$ cat src/rtl/turnike_gecis_cozucu.sv
// -----------------------------------------------------------------------------
// turnike_gecis_cozucu -- turnstile passage decoder
//
// Takes entry/exit grants from the button/indicator block, unlocks the arm,
// decodes the two arm sensors into a rotation direction and reports completed
// passages. Forced or reverse rotation raises an alarm; a grant that is never
// used expires after GRANT_TIMEOUT_CYC cycles.
//
// Handshake: there is no valid/ready flow control here. Every *_pulse input
// and output is a single-cycle strobe; a strobe is consumed in the cycle it
// is high and is dropped if the FSM is not in a state that accepts it.
//
// Ports:
//   clk, rst_n       clock, asynchronous active-low reset
//   sens_a_n/_b_n    raw arm sensors, active-low, asynchronous to clk
//   grant_in/out     one-cycle grant strobes (entry / exit)
//   alarm_clr        one-cycle alarm acknowledge
//   lock             1 = arm locked
//   entry_pulse      one cycle per completed entry
//   exit_pulse       one cycle per completed exit
//   timeout_pulse    one cycle when an unused grant expires
//   alarm            forced / invalid rotation flag
//   entry_count      completed entries, saturating
//   exit_count       completed exits, saturating
//   state_dbg        current FSM state (0 IDLE, 1 ARMED, 2 ROT1, 3 ROT2,
//                    4 ROT3, 5 ALARM)
// -----------------------------------------------------------------------------
module turnike_gecis_cozucu #(
  parameter int DEBOUNCE_CYC      = 480_000,
  parameter int GRANT_TIMEOUT_CYC = 100_000_000,
  parameter int COUNT_W           = 16
) (
  input  logic               clk,
  input  logic               rst_n,
  input  logic               sens_a_n,
  input  logic               sens_b_n,
  input  logic               grant_in,
  input  logic               grant_out,
  input  logic               alarm_clr,
  output logic               lock,
  output logic               entry_pulse,
  output logic               exit_pulse,
  output logic               timeout_pulse,
  output logic               alarm,
  output logic [COUNT_W-1:0] entry_count,
  output logic [COUNT_W-1:0] exit_count,
  output logic [2:0]         state_dbg
);

  localparam int DB_W = $clog2(DEBOUNCE_CYC + 1);
  localparam int TO_W = $clog2(GRANT_TIMEOUT_CYC + 1);
  localparam logic [DB_W-1:0] DB_LAST = DB_W'(DEBOUNCE_CYC - 1);
  localparam logic [TO_W-1:0] TO_LAST = TO_W'(GRANT_TIMEOUT_CYC - 1);

  typedef enum logic [2:0] {
    IDLE  = 3'd0,
    ARMED = 3'd1,
    ROT1  = 3'd2,
    ROT2  = 3'd3,
    ROT3  = 3'd4,
    ALARM = 3'd5
  } state_e;

  // ---------------------------------------------------------------------------
  // Sensor path: invert, two-flop synchronize, debounce. Index 1 = A, 0 = B.
  // ---------------------------------------------------------------------------
  logic [1:0]      sync1_q, sync2_q, deb_q;
  logic [DB_W-1:0] db_cnt_q [2];

  always_ff @(posedge clk or negedge rst_n) begin
    if (!rst_n) begin
      sync1_q     <= 2'b00;
      sync2_q     <= 2'b00;
      deb_q       <= 2'b00;
      db_cnt_q[0] <= '0;
      db_cnt_q[1] <= '0;
    end else begin
      sync1_q <= {~sens_a_n, ~sens_b_n};
      sync2_q <= sync1_q;
      for (int i = 0; i < 2; i++) begin
        // A sample equal to the accepted level restarts the run; the
        // DEBOUNCE_CYC-th consecutive differing sample flips the level.
        if (sync2_q[i] == deb_q[i]) begin
          db_cnt_q[i] <= '0;
        end else if (db_cnt_q[i] == DB_LAST) begin
          deb_q[i]    <= sync2_q[i];
          db_cnt_q[i] <= '0;
        end else begin
          db_cnt_q[i] <= db_cnt_q[i] + 1'b1;
        end
      end
    end
  end

  logic [1:0] ab;
  assign ab = deb_q;

  // ---------------------------------------------------------------------------
  // Passage FSM with registered outputs.
  // dir_q = 1 for entry, 0 for exit. Entry rotates 00-10-11-01-00, exit the
  // mirror image, so the first and third steps swap with direction.
  // ---------------------------------------------------------------------------
  state_e             state_q;
  logic               dir_q;
  logic [TO_W-1:0]    timer_q;
  logic               lock_q, alarm_q;
  logic               entry_pulse_q, exit_pulse_q, timeout_pulse_q;
  logic [COUNT_W-1:0] entry_count_q, exit_count_q;

  logic [1:0] e1, e3;
  assign e1 = dir_q ? 2'b10 : 2'b01;
  assign e3 = ~e1;

  always_ff @(posedge clk or negedge rst_n) begin
    if (!rst_n) begin
      state_q         <= IDLE;
      dir_q           <= 1'b1;
      timer_q         <= '0;
      lock_q          <= 1'b1;
      alarm_q         <= 1'b0;
      entry_pulse_q   <= 1'b0;
      exit_pulse_q    <= 1'b0;
      timeout_pulse_q <= 1'b0;
      entry_count_q   <= '0;
      exit_count_q    <= '0;
    end else begin
      entry_pulse_q   <= 1'b0;
      exit_pulse_q    <= 1'b0;
      timeout_pulse_q <= 1'b0;

      unique case (state_q)
        IDLE: begin
          if (ab != 2'b00) begin
            state_q <= ALARM;
            lock_q  <= 1'b1;
            alarm_q <= 1'b1;
          end else if (grant_in || grant_out) begin
            // Simultaneous grants resolve to entry.
            state_q <= ARMED;
            dir_q   <= grant_in;
            timer_q <= '0;
            lock_q  <= 1'b0;
          end
        end

        ARMED: begin
          if (ab == e1) begin
            state_q <= ROT1;
          end else if (ab != 2'b00) begin
            state_q <= ALARM;
            lock_q  <= 1'b1;
            alarm_q <= 1'b1;
          end else if (timer_q == TO_LAST) begin
            state_q         <= IDLE;
            lock_q          <= 1'b1;
            timeout_pulse_q <= 1'b1;
          end else begin
            timer_q <= timer_q + 1'b1;
          end
        end

        // Timer is frozen while the arm is off its rest position; a back-off
        // to 00 resumes it from where it stopped.
        ROT1: begin
          if (ab == 2'b11) begin
            state_q <= ROT2;
          end else if (ab == 2'b00) begin
            state_q <= ARMED;
          end else if (ab != e1) begin
            state_q <= ALARM;
            lock_q  <= 1'b1;
            alarm_q <= 1'b1;
          end
        end

        ROT2: begin
          if (ab == e3) begin
            state_q <= ROT3;
          end else if (ab == e1) begin
            state_q <= ROT1;
          end else if (ab != 2'b11) begin
            state_q <= ALARM;
            lock_q  <= 1'b1;
            alarm_q <= 1'b1;
          end
        end

        ROT3: begin
          if (ab == 2'b00) begin
            state_q <= IDLE;
            lock_q  <= 1'b1;
            if (dir_q) begin
              entry_pulse_q <= 1'b1;
              if (entry_count_q != '1) entry_count_q <= entry_count_q + 1'b1;
            end else begin
              exit_pulse_q <= 1'b1;
              if (exit_count_q != '1) exit_count_q <= exit_count_q + 1'b1;
            end
          end else if (ab == 2'b11) begin
            state_q <= ROT2;
          end else if (ab != e3) begin
            state_q <= ALARM;
            lock_q  <= 1'b1;
            alarm_q <= 1'b1;
          end
        end

        ALARM: begin
          // Acknowledge only takes effect with the arm at rest.
          if (alarm_clr && (ab == 2'b00)) begin
            state_q <= IDLE;
            alarm_q <= 1'b0;
          end
        end

        default: begin
          state_q <= ALARM;
          lock_q  <= 1'b1;
          alarm_q <= 1'b1;
        end
      endcase
    end
  end

  assign lock          = lock_q;
  assign alarm         = alarm_q;
  assign entry_pulse   = entry_pulse_q;
  assign exit_pulse    = exit_pulse_q;
  assign timeout_pulse = timeout_pulse_q;
  assign entry_count   = entry_count_q;
  assign exit_count    = exit_count_q;
  assign state_dbg     = state_q;

endmodule
$ cat config.mk
export PLATFORM = ihp-sg13g2
export DESIGN_NAME = turnike_gecis_cozucu
export DESIGN_NICKNAME = d
export VERILOG_FILES = /design/src/rtl/turnike_gecis_cozucu.sv
export SDC_FILE = /design/constraint.sdc
export NUM_CORES = 1
export LEC_CHECK = 0
export BUFFER_PORTS_ARGS = -buffer_cell sg13g2_buf_2
export CORE_ASPECT_RATIO = 0.6
export CORE_MARGIN = 24
export CORE_UTILIZATION = 45
export CTS_CLUSTER_SIZE = 4
export DETAILED_ROUTE_END_ITERATION = 8
export SETUP_SLACK_MARGIN = 0.5
export SLEW_MARGIN = 25
export SYNTH_ARGS = -nofsm -noshare
export SYNTH_HDL_FRONTEND = slang
export SYNTH_SLANG_ARGS = --single-unit
$ cat constraint.sdc
create_clock -name clk -period 1.9 [get_ports clk]
set_input_delay 0.38 -clock clk [delete_from_list [all_inputs] [get_ports clk]]
set_output_delay 0.38 -clock clk [all_outputs]
set_load 0.02 [all_outputs]
# Yosys cells after proc, flatten, opt, wreduce, memory -nomap -nowiden

Index checks and enable logic that the tools add are counted.
W data, S select, Z words.

Muxes and demuxes: 57
Bitwise logic cells: 8
Reduce and logical (&&, ||, !) cells: 15
Equality and inequality tests: 41
Add/sub/neg operators: 5

Operator list:

| cell                    | count |
|---|---|
| $mux W27                | 5 |
| $mux W19                | 4 |
| $pmux W27 S2            | 1 |
| $mux W3                 | 15 |
| $add A19 B1 Y19 const B | 2 |
| $eq A19 B19 Y1 const B  | 2 |
| $add A16 B1 Y16 const B | 2 |
| $ne A16 B16 Y1 const B  | 2 |
| $ne A2 B2 Y1 const B    | 16 |
| $mux W1                 | 28 |
| $add A27 B1 Y27 const B | 1 |
| $eq A27 B27 Y1 const B  | 1 |
| $pmux W3 S6             | 1 |
| $ne A4 B4 Y1 const B    | 4 |
| $ne A3 B3 Y1 const B    | 4 |
| $pmux W1 S6             | 2 |
| $reduce_and A12 Y1      | 1 |
| $reduce_and A6 Y1       | 2 |
| $reduce_and A11 Y1      | 1 |
| $reduce_and A4 Y1       | 2 |
| $not A1 Y1              | 7 |
| $eq A3 B2 Y1 const B    | 2 |
| $eq A3 B3 Y1 const B    | 2 |
| $eq A2 B2 Y1            | 2 |
| other kinds (13)        | 17 |

Bits of input ports: 7
Output and inout bits: 40
Register bits: 112
Word-level logic and storage cells: 142

# Longest topological paths before layout

Gate-level depths: netlist of the first run.

Depth in word-level cells: 7
Mapped depth: 10
Gate-level depth less buffers: 7

# Worst setup path before layout of the first run

Ideal clock, no wire load.

Kind: register to register
Start: reg state_q[0] (netlist: state_dbg[0])
End: reg exit_count_q[12] (netlist: exit_count[12])
Period minus slack after synthesis: 1485 ps
Slack: 415 ps
Data required time: 1775 ps
Arrival time: 1361 ps
Buffers on the path: 2
Cell stages (with the launch flop): 9
Setup time: 125 ps
Cell sequence: dfrbpq_1 -> buf_8 -> nor3_2 -> nand3_1 -> nor4_2 -> and4_1 -> buf_2 -> nand4_1 -> xnor2_1

Word-level cells in the longest chain between the ends: 2

RTL lines:

| what                        | line | source |
|---|---|---|
| start, declared             | 103  | `state_e state_q;` |
| start signal, assigned      | 116  | `state_q <= IDLE;` |
| start signal, assigned      | 134  | `state_q <= ALARM;` |
| start signal, assigned      | 139  | `state_q <= ARMED;` |
| $eq A3 B3 Y1                | 131  | `unique case (state_q)` |
| $reduce_and A4 Y1 (no line) | n/a  |  |
| end signal, assigned        | 197  | `if (exit_count_q != '1) exit_count_q <= exit_count_q + 1'b1;` |
| end, declared               | 108  | `logic [COUNT_W-1:0] entry_count_q, exit_count_q;` |

No other way between the ends.
A chain may end at the register's enable or synchronous reset.

# Worst setup path in the final report of the first run

Start: reg timer_q[5]
End: reg timer_q[20]

Word-level cells in the longest chain between the ends: 5
Elaborated cells on any way between the ends: 8
Those cells by class: add/sub (1); eq/ne (2); mux (4); reduce/logical (1)

RTL lines:

| what                   | line | source |
|---|---|---|
| start, declared        | 105  | `logic [TO_W-1:0] timer_q;` |
| start signal, assigned | 158  | `timer_q <= timer_q + 1'b1;` |
| $add A27 B1 Y27        | 158  |  |
| $mux W27               | 153  | `end else if (timer_q == TO_LAST) begin` |
| $mux W27               | 149  | `end else if (ab != 2'b00) begin` |
| $mux W27               | 147  | `if (ab == e1) begin` |
| $pmux W27 S2           | 131  |  |

Parallel ways exist; a longest one is shown, timed or not. The select of a mux whose other input is x is not followed.

==> summary.txt, run 1 <==
Synthesis
  • Post-synthesis register bit count: 112
  • Yosys top cell area share: 52.9%
  • Primary FF master, synth: dfrbpq_1
  • Ranking of synthesized cells by area: dfrbpq_1, xnor2_1, nor2_1
  • Synth warn: 1
  • Mapped Cells: 618
  • Cell taking the most area after synthesis: dfrbpq_1
  • Sequential share of the synthesized area: 52.9%
  • Synthesized area: 10,400 µm²
  • Synth unique cells: 29
  • Avg Cell Area, Syn: 16.8 µm²
  • Syn_nets: 625

Cells and area
  • Ant diodes: 0
  • Share of layout cells above drive strength 1: 17.8%
  • Fillers: 1,199
  • Final instance area: 12,300 µm²
  • Final net count: 746
  • Area grow syn2layout: 18.5%

Routing
  • Drt total wl: 18.9 mm
  • Routed length per instance: 25.2 µm
  • Vias/cell: 6.21
  • DRC: 0
  • DR vias: 4,663
  • Initial DRC count: 299
  • ANT nets after route: 0
  • Initial DRT Pass Iterations: 6

Setup path
  • CP required: 2080 ps
  • Arrival @ worst endpoint: 1660 ps
  • Crit Path Class: register to register
  • R2r setup slk: 420 ps
  • Worst-path maximum fanout: 5
  • CP startpoint kind: register
  • Worst Setup End Kind: register

Timing
  • Unrepaired setup endpoints after global routing: yes
  • Max-slew violations: 0
  • Tcrit/Tclk final: 77.9%
  • Fmax: 676 MHz
  • Minimum clock period: 1480 ps
  • Slew HR: 88.4%
  • Clock skew: 6.55 ps
  • Setup slack after layout: 420 ps
  • Total negative slack: 0 ps
  • Fin. Hold Viols: 0
  • Endpoints failing setup: 0
  • Pins over their fanout limit: 1
  • Worst Tran Pin Value: 291 ps

Die
  • Ports: 47
  • Core Area: 22,200 µm²
  • Die W: 244 µm
  • Die Ht: 166 µm
  • Well tap count: 0
  • Effective utilization at floorplan: 46.7%
  • Row cnt: 30
  • Die area: 40,400 µm²

Placed design
  • Setup WS pre-CTS: 322 ps
  • Placed cell area: 10,900 µm²
  • RD Place Congestion: 0.498
  • IO Port Bufs: 46
  • DPL Wire Length: 13.8 mm

Global route
  • Largest net degree at the start of global routing: 17
  • Gr usage total: 6.23%
  • Initial antenna violation count: 0
  • Vias in the first global route: 4,817
  • First-pass GRT wire length: 29.7 mm
  • GRT overflow: 0

Clock network
  • Clock sink total: 112
  • CTS buffer count: 17
  • Hold-fix buffers, CTS: 0
  • CTS tree: built
  • CTS max path bufs: 2
  • Root Driver: buf_8
  • Clock Latency Late Sink: 300 ps
  • Clock Pin Slew Worst Setup and Hold Paths: 30 ps
  • H-tree level count: 4

Pwr
  • Pwr dens: 489 nW/µm²
  • Worst vdd ir: 27.0 mV
  • Leakage power: 692 nW

Outcome
  • Failing checks: max-fanout violations
  • Status: finished with violations

Job
  • Max-cap violations: 0

Min path
  • HP Class: input port to register
[path summary, 6_finish.rpt]
kind,startpoint,endpoint,cells after the start
worst min register to register,sync1_q[1]$_DFF_PN0_,sync2_q[1]$_DFF_PN0_,0
min in group asynchronous,rst_n,db_cnt_q[6]$_DFF_PN0_,2
worst min-delay path,sens_a_n,sync1_q[1]$_DFF_PN0_,2
worst max register to register,timer_q[5]$_DFFE_PN0P_,timer_q[20]$_DFFE_PN0P_,10
worst max-delay path,timer_q[5]$_DFFE_PN0P_,timer_q[20]$_DFFE_PN0P_,10
max in group asynchronous,rst_n,timer_q[22]$_DFFE_PN0P_,3
[registers in the layout, summed over array words and instances, names as in the netlist, 2 cells and up]
name,flops
timer_q,27
state_dbg,3
exit_count,16
entry_count,16
sync2_q,2
db_cnt_q,38
ab,2
sync1_q,2
[cell type report]
type | count | area [µm²] | share of cell area [%]
sequential | 112 | 5500 | 44.8
timing repair buffer | 136 | 1200 | 9.73
clock buffer | 31 | 851 | 6.92
multi-input combinational | 448 | 4610 | 37.5
inverter | 24 | 132 | 1.08
[logic make-up (layout without fill, tap and decap cells)]
family          Yosys count  in the layout  share of synthesized area (%)
compound gates          101            101                           9.34
flops                   112            112                           52.9
buf+inv                  58            191                           4.08
xor+xnor                 64             64                           8.96
mux                       2              2                          0.350
simple gates            281            281                           24.4
[cells in the final DEF, fill, tap and decap left out, types with 6 or more instances in the layout]
| master | instances |
|---|---|
| dfrbpq_2 | 8 |
| nand3_1 | 37 |
| nor4_2 | 8 |
| and4_1 | 6 |
| xnor2_1 | 39 |
| o21ai_1 | 53 |
| xor2_1 | 25 |
| inv_1 | 23 |
| and3_1 | 6 |
| a21oi_1 | 27 |
| or3_1 | 6 |
| buf_1 | 74 |
| nor2b_1 | 10 |
| nand4_1 | 26 |
| dfrbpq_1 | 104 |
| buf_2 | 68 |
| a21o_1 | 8 |
| a22oi_1 | 7 |
| nor3_1 | 9 |
| nor2_1 | 69 |
| and2_1 | 15 |
| nand2_1 | 52 |
| nand2b_1 | 8 |
| buf_16 | 16 |
[synth_stat cells (11+ instances only)]
master / n
a21oi_1: 31
and2_1: 16
buf_1: 25
dfrbpq_1: 112
inv_1: 24
nand2_1: 55
nand3_1: 37
nand4_1: 26
nor2_1: 74
nor2b_1: 11
nor3_1: 12
o21ai_1: 53
xnor2_1: 39
xor2_1: 25
[metrics by stage]
| stage | instances | utilization (%) | hold slack [ps] | total power, mW |
|---|---|---|---|---|
| 2_1_floorplan | 618 | - | 184 | 3.76 |
| 5_1_grt | 751 | 55.3 | 162 | 6.21 |
| 6_report | 751 | 55.3 | 189 | 6.01 |
| 3_5_place_dp | 681 | 49.0 | 189 | 3.93 |
| 4_1_cts | 723 | 53.5 | 166 | 6.00 |
| 3_3_place_gp | 681 | 49.0 | 187 | 3.92 |
[what timing repair did]
item / 4_1_cts / 5_1_grt
setup endpoints to repair: 30 / 52
setup buffers: 11 / 28
gates resized for setup: 14 / 43
pin swaps: 6 / 24
[layer usage]
metal / track usage, % / up-vias / wire length [µm] / share of wire (%)
Metal5: 0 / - / 0 / 0
Metal4: 0 / 0 / 323 / 1.7
Metal3: 10.8 / 78 / 8900 / 47
Metal2: 14.5 / 2132 / 9690 / 51
Metal1: - / 2453 / - / -
[report_power, final]
group / internal, mW / switching [mW]
combinational: 0.220 / 0.406
sequential: 3.29 / 0.0492
clock: 1.34 / 0.697
total: 4.85 / 1.15
[critical path: stages, from the launching register on]
cell and delay, ps:
dfrbpq_2 200, nand4_1 110, buf_2 100, buf_4 80
nor4_2 80, nand4_1 180, o21ai_1 180, buf_2 140
buf_2 110, or3_1 100, a21oi_1 60
No activity file was read; power rests on OpenSTA's default activity.
==> run 2, diff against run 1 <==
--- a/config.mk
+++ b/config.mk
@@ -11,6 +11,7 @@
 export CORE_UTILIZATION = 45
 export CTS_CLUSTER_SIZE = 4
 export DETAILED_ROUTE_END_ITERATION = 8
+export PLACE_DENSITY = 0.67
 export SETUP_SLACK_MARGIN = 0.5
 export SLEW_MARGIN = 25
 export SYNTH_ARGS = -nofsm -noshare
==> constraint.sdc (replaced) <==
create_clock -name clk -period 1.3 [get_ports clk]
set_input_delay 0.26 -clock clk [delete_from_list [all_inputs] [get_ports clk]]
set_output_delay 0.26 -clock clk [all_outputs]
set_load 0.02 [all_outputs]
==> summary.txt, run 2 (synthesis results as in run 1) <==
Global route
  • Initial antenna violation count: 0
  • Largest net degree at the start of global routing: 17
  • GRT overflow: 0
  • Vias in the first global route: 5,641
  • First-pass GRT wire length: 38.1 mm
  • Gr usage total: 8.19%

Routing
  • DRC: 0
  • Initial DRC count: 539
  • ANT nets after route: 0
  • Drt total wl: 27.0 mm
  • DR vias: 5,865
  • Vias/cell: 6.30
  • Initial DRT Pass Iterations: 5
  • Routed length per instance: 29.0 µm

Cells and area
  • Max reg flops: 38
  • Share of layout cells above drive strength 1: 36.6%
  • Commonest non-fill, non-tap cell in the layout: buf_1
  • Final std cells w/o fill: 931
  • Area grow syn2layout: 52.5%
  • Final net count: 925
  • Reg with most FFs: db_cnt_q
  • Commonest non-fill, non-tap cells in the layout: buf_1, buf_8, dfrbpq_2
  • Ant diodes: 0
  • Largest registers: db_cnt_q (38), timer_q (27)

Setup path
  • Worst-path maximum fanout: 8
  • Delay-heaviest family, CP: simple AND/OR/NAND/NOR gates
  • Crit-path slowest cell: nand4_1
  • R2r setup slk: -170 ps
  • Crit path launch: timer_q[6]$_DFFE_PN0P_
  • Crit Path Class: register to register
  • CP startpoint kind: register
  • CP peak stage delay: 200 ps
  • Arrival @ worst endpoint: 1640 ps
  • CP cell instances: nand4_1 -> nor4_2 -> nand4_1 -> buf_2 -> o21ai_1 -> buf_2 -> buf_8 -> o21ai_1 -> a21oi_1
  • RR Startpoint: timer_q[6]$_DFFE_PN0P_
  • Worst Setup End Kind: register
  • CP required: 1470 ps
  • Crit path buf inv count: 3

Clock network
  • Hold-fix buffers, CTS: 0
  • CTS max path bufs: 2
  • H-tree level count: 4
  • Clock sink total: 112
  • Clock Latency Late Sink: 300 ps
  • Root Driver: buf_8
  • Clock Pin Slew Worst Setup and Hold Paths: 30 ps
  • CTS buffer count: 17
  • CTS tree: built

Min path
  • HP Class: input port to register
  • Hold path startpoint: sens_b_n

Timing
  • Endpoints failing setup: 41
  • Setup slack after layout: -174 ps
  • Unrepaired setup endpoints after global routing: yes
  • Worst Tran Pin Value: 242 ps
  • WHS: 66.1 ps
  • Fin. Hold Viols: 0
  • Fmax: 679 MHz
  • Slew HR: 90.3%
  • Tcrit/Tclk final: 113%
  • Pins over their fanout limit: 1
  • Minimum clock period: 1470 ps
  • Max-slew violations: 0
  • Clock skew: 4.45 ps
  • Total negative slack: -2970 ps

Placed design
  • RD Place Congestion: 0.521
  • Dpl cells: 756
  • Setup WS pre-CTS: -97.7 ps
  • IO Port Bufs: 46
  • DPL Wire Length: 15.2 mm

Die
  • Die W: 244 µm
  • Die Ht: 166 µm
  • Effective utilization at floorplan: 46.7%
  • Well tap count: 0
  • Die area: 40,400 µm²
  • Core Area: 22,200 µm²
  • Ports: 47
  • Row cnt: 30

Outcome
  • Failing checks: max-fanout violations, negative setup slack
  • Status: finished with violations

Pwr
  • Worst vdd ir: 8.87 mV
  • Pwr dens: 595 nW/µm²
  • Leakage power: 578 nW
  • Tot Pwr: 9.41 mW

Job
  • Max-cap violations: 0
run 2: cell count changes in the layout (fill, tap and decap cells not counted), moves of 17 or more:
cell	previous run	this run
dfrbpq_2	8	64
buf_16	16	33
dfrbpq_1	104	48
nand2_2	3	20
buf_1	74	174
nand2_1	52	35
nor2_1	69	39
nor2_2	5	35
buf_8	4	75
run 2: cell type report:
cell class	instances	area [µm²]
Inverter	24	174
Timing Repair Buffer	315	4290
Clock buffer	32	858
Multi-Input combinational cell	448	4900
Sequential cell	112	5600
Fill cell	867	6390
run 2: worst paths after layout:
| path | endpoint | cells past startpoint |
|---|---|---|
| worst max-delay path | timer_q[25]$_DFFE_PN0P_ | 9 |
| worst min-delay path | sync1_q[0]$_DFF_PN0_ | 2 |
| worst max register to register | timer_q[25]$_DFFE_PN0P_ | 9 |
| worst min register to register | sync2_q[0]$_DFF_PN0_ | 0 |
| max in group asynchronous | entry_count[1]$_DFFE_PN0P_ | 4 |
| min in group asynchronous | timer_q[10]$_DFFE_PN0P_ | 1 |
run 2: metrics by stage:
| stage | instance area [µm²] | util [%] |
|---|---|---|
| final | 15800 | 71.2 |
| after CTS | 15000 | 67.7 |
| after detailed placement | 11700 | 52.6 |
| after floorplan | 10700 | - |
| after global placement | 11700 | 52.6 |
| after global routing | 15800 | 71.2 |
run 2: power by group:
part	total [mW]	switching, mW	internal (mW)
sequential	4.88	0.0537	4.82
combinational	1.50	0.813	0.691
clock	3.03	1.06	1.97
total	9.41	1.92	7.49
run 2: per-layer routing:
layer   track usage (%)  vias to the layer above  routed length [µm]
Metal1                -                     2815                   -
Metal5                0                        -                  25
Metal2             21.3                     2733               14000
Metal4            0.111                        5                1840
Metal3             12.4                      312               11100
run 2: timing repair:
action                                  in CTS  in global routing
pin swaps                                   80                 76
endpoints found under the setup margin     143                150
setup buffers                               93                 50
hold endpoints to repair                     0                  0
gates resized for setup                    244                 68
==> run 3, diff against run 2 <==
--- a/config.mk
+++ b/config.mk
@@ -6,12 +6,13 @@
 export NUM_CORES = 1
 export LEC_CHECK = 0
 export BUFFER_PORTS_ARGS = -buffer_cell sg13g2_buf_2
+export CAP_MARGIN = 20
 export CORE_ASPECT_RATIO = 0.6
 export CORE_MARGIN = 24
 export CORE_UTILIZATION = 45
 export CTS_CLUSTER_SIZE = 4
 export DETAILED_ROUTE_END_ITERATION = 8
-export PLACE_DENSITY = 0.67
+export PLACE_DENSITY_LB_ADDON = 0.08
 export SETUP_SLACK_MARGIN = 0.5
 export SLEW_MARGIN = 25
 export SYNTH_ARGS = -nofsm -noshare
==> constraint.sdc (replaced) <==
create_clock -name clk -period 1.3 [get_ports clk]
set_input_delay 0.195 -clock clk [delete_from_list [all_inputs] [get_ports clk]]
set_output_delay 0.195 -clock clk [all_outputs]
set_load 0.02 [all_outputs]
==> summary.txt, run 3 (synthesis results as in run 1) <==
Outcome
  • Status: finished with violations
  • Failing checks: max-fanout violations, negative setup slack

Die
  • Well tap count: 0
  • Die area: 40,400 µm²
  • Core Area: 22,200 µm²
  • Row cnt: 30
  • Die W: 244 µm
  • Die Ht: 166 µm
  • Ports: 47
  • Effective utilization at floorplan: 46.7%

Setup path
  • CP startpoint kind: register
  • Crit path launch: entry_count[0]$_DFFE_PN0P_
  • CP peak stage delay: 240 ps
  • CP required: 1460 ps
  • Arrival @ worst endpoint: 1560 ps
  • Worst Setup End Kind: register
  • RR Startpoint: entry_count[0]$_DFFE_PN0P_
  • Crit-path slowest cell: dfrbpq_2
  • Crit Path Class: register to register
  • CP cell instances: and4_1 -> and2_2 -> nand3_1 -> nor2_2 -> buf_1 -> nand3_1 -> xnor2_1
  • Crit path top cell by count: nand3_1
  • Worst-path maximum fanout: 6

Pwr
  • Leakage power: 578 nW
  • Comb pwr share: 15.0%
  • Pwr dens: 595 nW/µm²
  • Net switching fraction of the power: 19.8%
  • Sw power: 1.84 mW
  • Worst vdd ir: 18.6 mV
  • Clock Power Share: 32.6%
  • Reg power frac: 52.4%
  • Int Pwr: 7.46 mW
  • Tot Pwr: 9.30 mW

Timing
  • Tcrit/Tclk final: 108%
  • Slew HR: 90.8%
  • Endpoints failing setup: 23
  • Fmax: 712 MHz
  • Unrepaired setup endpoints after global routing: yes
  • Worst Tran Pin Value: 230 ps
  • Minimum clock period: 1410 ps
  • Setup slack after layout: -105 ps
  • Max-slew violations: 0
  • Fin. Hold Viols: 0
  • WHS: 71.7 ps
  • Clock skew: 8.15 ps
  • Pins over their fanout limit: 1

Global route
  • GRT overflow: 0
  • First-pass GRT wire length: 33.6 mm
  • Gr usage total: 7.06%
  • Largest net degree at the start of global routing: 17
  • Initial antenna violation count: 0
  • Vias in the first global route: 5,362

Cells and area
  • Area of the multi-input gates: 4940 µm²
  • Largest registers: db_cnt_q (38), timer_q (27)
  • Commonest non-fill, non-tap cells in the layout: buf_1, buf_8, dfrbpq_2
  • Final net count: 905
  • Reg with most FFs: db_cnt_q
  • Commonest non-fill, non-tap cell in the layout: buf_1
  • Ant diodes: 0
  • Share of layout cells above drive strength 1: 38.7%
  • Area grow syn2layout: 50.8%
  • Fillers: 933
  • Register area: 5610 µm²
  • Max reg flops: 38

Routing
  • Top Metal Used: Metal4
  • Drt total wl: 24.0 mm
  • Vias/cell: 6.00
  • Initial DRT Pass Iterations: 5
  • DR vias: 5,467
  • DRT Metal2 WL: 12.8 mm
  • Routed wl Metal3: 10.3 mm
  • Initial DRC count: 377
  • Metal4 wire length: 894 µm
  • ANT nets after route: 0
  • Routed length per instance: 26.3 µm
  • DRC: 0

Clock network
  • CTS max path bufs: 2
  • Clock Pin Slew Worst Setup and Hold Paths: 30 ps
  • Clock Latency Late Sink: 300 ps
  • CTS buffer count: 17
  • H-tree level count: 4
  • Root Driver: buf_8
  • Clock sink total: 112
  • CTS tree: built

Job
  • Max-cap violations: 0

Placed design
  • DPL Wire Length: 14.3 mm
  • IO Port Bufs: 46
  • RD Place Congestion: 0.506

Min path
  • Hold path startpoint: grant_in
  • HP Class: input port to register
-- run 3: final timing paths --
kind	end	slack, ps	depth (start not counted)
max	entry_count[8]$_DFFE_PN0P_	-110	7
min	dir_q$_DFFE_PN1P_	70	2
max reg2reg	entry_count[8]$_DFFE_PN0P_	-110	7
min reg2reg	sync2_q[1]$_DFF_PN0_	190	0
max in group asynchronous	timer_q[18]$_DFFE_PN0P_	740	3
min in group asynchronous	db_cnt_q[27]$_DFF_PN0_	260	2
-- run 3: through the flow --
stage / setup TNS, ps / cells / setup WS (ps) / cell area [µm²] / utilization [%]
2_1_floorplan: -201 / 618 / -91.4 / 10700 / -
3_3_place_gp: -1380 / 748 / -127 / 11600 / 52.4
3_5_place_dp: -845 / 748 / -81.8 / 11600 / 52.4
4_1_cts: -180 / 855 / -42.7 / 14700 / 66.2
5_1_grt: -3790 / 911 / -216 / 15600 / 70.4
6_report: -912 / 911 / -105 / 15600 / 70.4
-- run 3: area by class of cell --
cell class	count	area share (%)
flip-flops and latches	112	35.9
multi-input cells	448	31.6
repair buffers	295	25.9
clock buffers	32	5.49
inverters	24	1.17
-- run 3: timing repair --
action,in CTS,in global routing
setup buffers,74,55
cloned,0,0
pin swaps,90,79
endpoints found under the setup margin,145,148
hold endpoints to repair,1,1
hold buffers,1,1
gates resized for setup,232,88
-- run 3: layer usage --
metal	vias to the layer above	GRT usage [%]
Metal2	2518	16.7
Metal3	167	12.1
Metal4	0	0.0111
Metal5	-	0
Metal1	2782	-
-- run 3: power by group through the flow --
stage	logic [mW]	registers [mW]	clock network, mW
3_3_place_gp	0.943	4.90	0
2_1_floorplan	0.643	4.92	0
4_1_cts	1.24	4.87	3.04
6_report	1.40	4.87	3.03
5_1_grt	1.52	4.88	3.19
3_5_place_dp	0.962	4.91	0
-- run 3: critical path, delay by kind of cell, from the launching register on --
family,cells,cell delay [ps]
xor+xnor,1,140
simple gates,5,780
flops,1,240
buf+inv,1,100
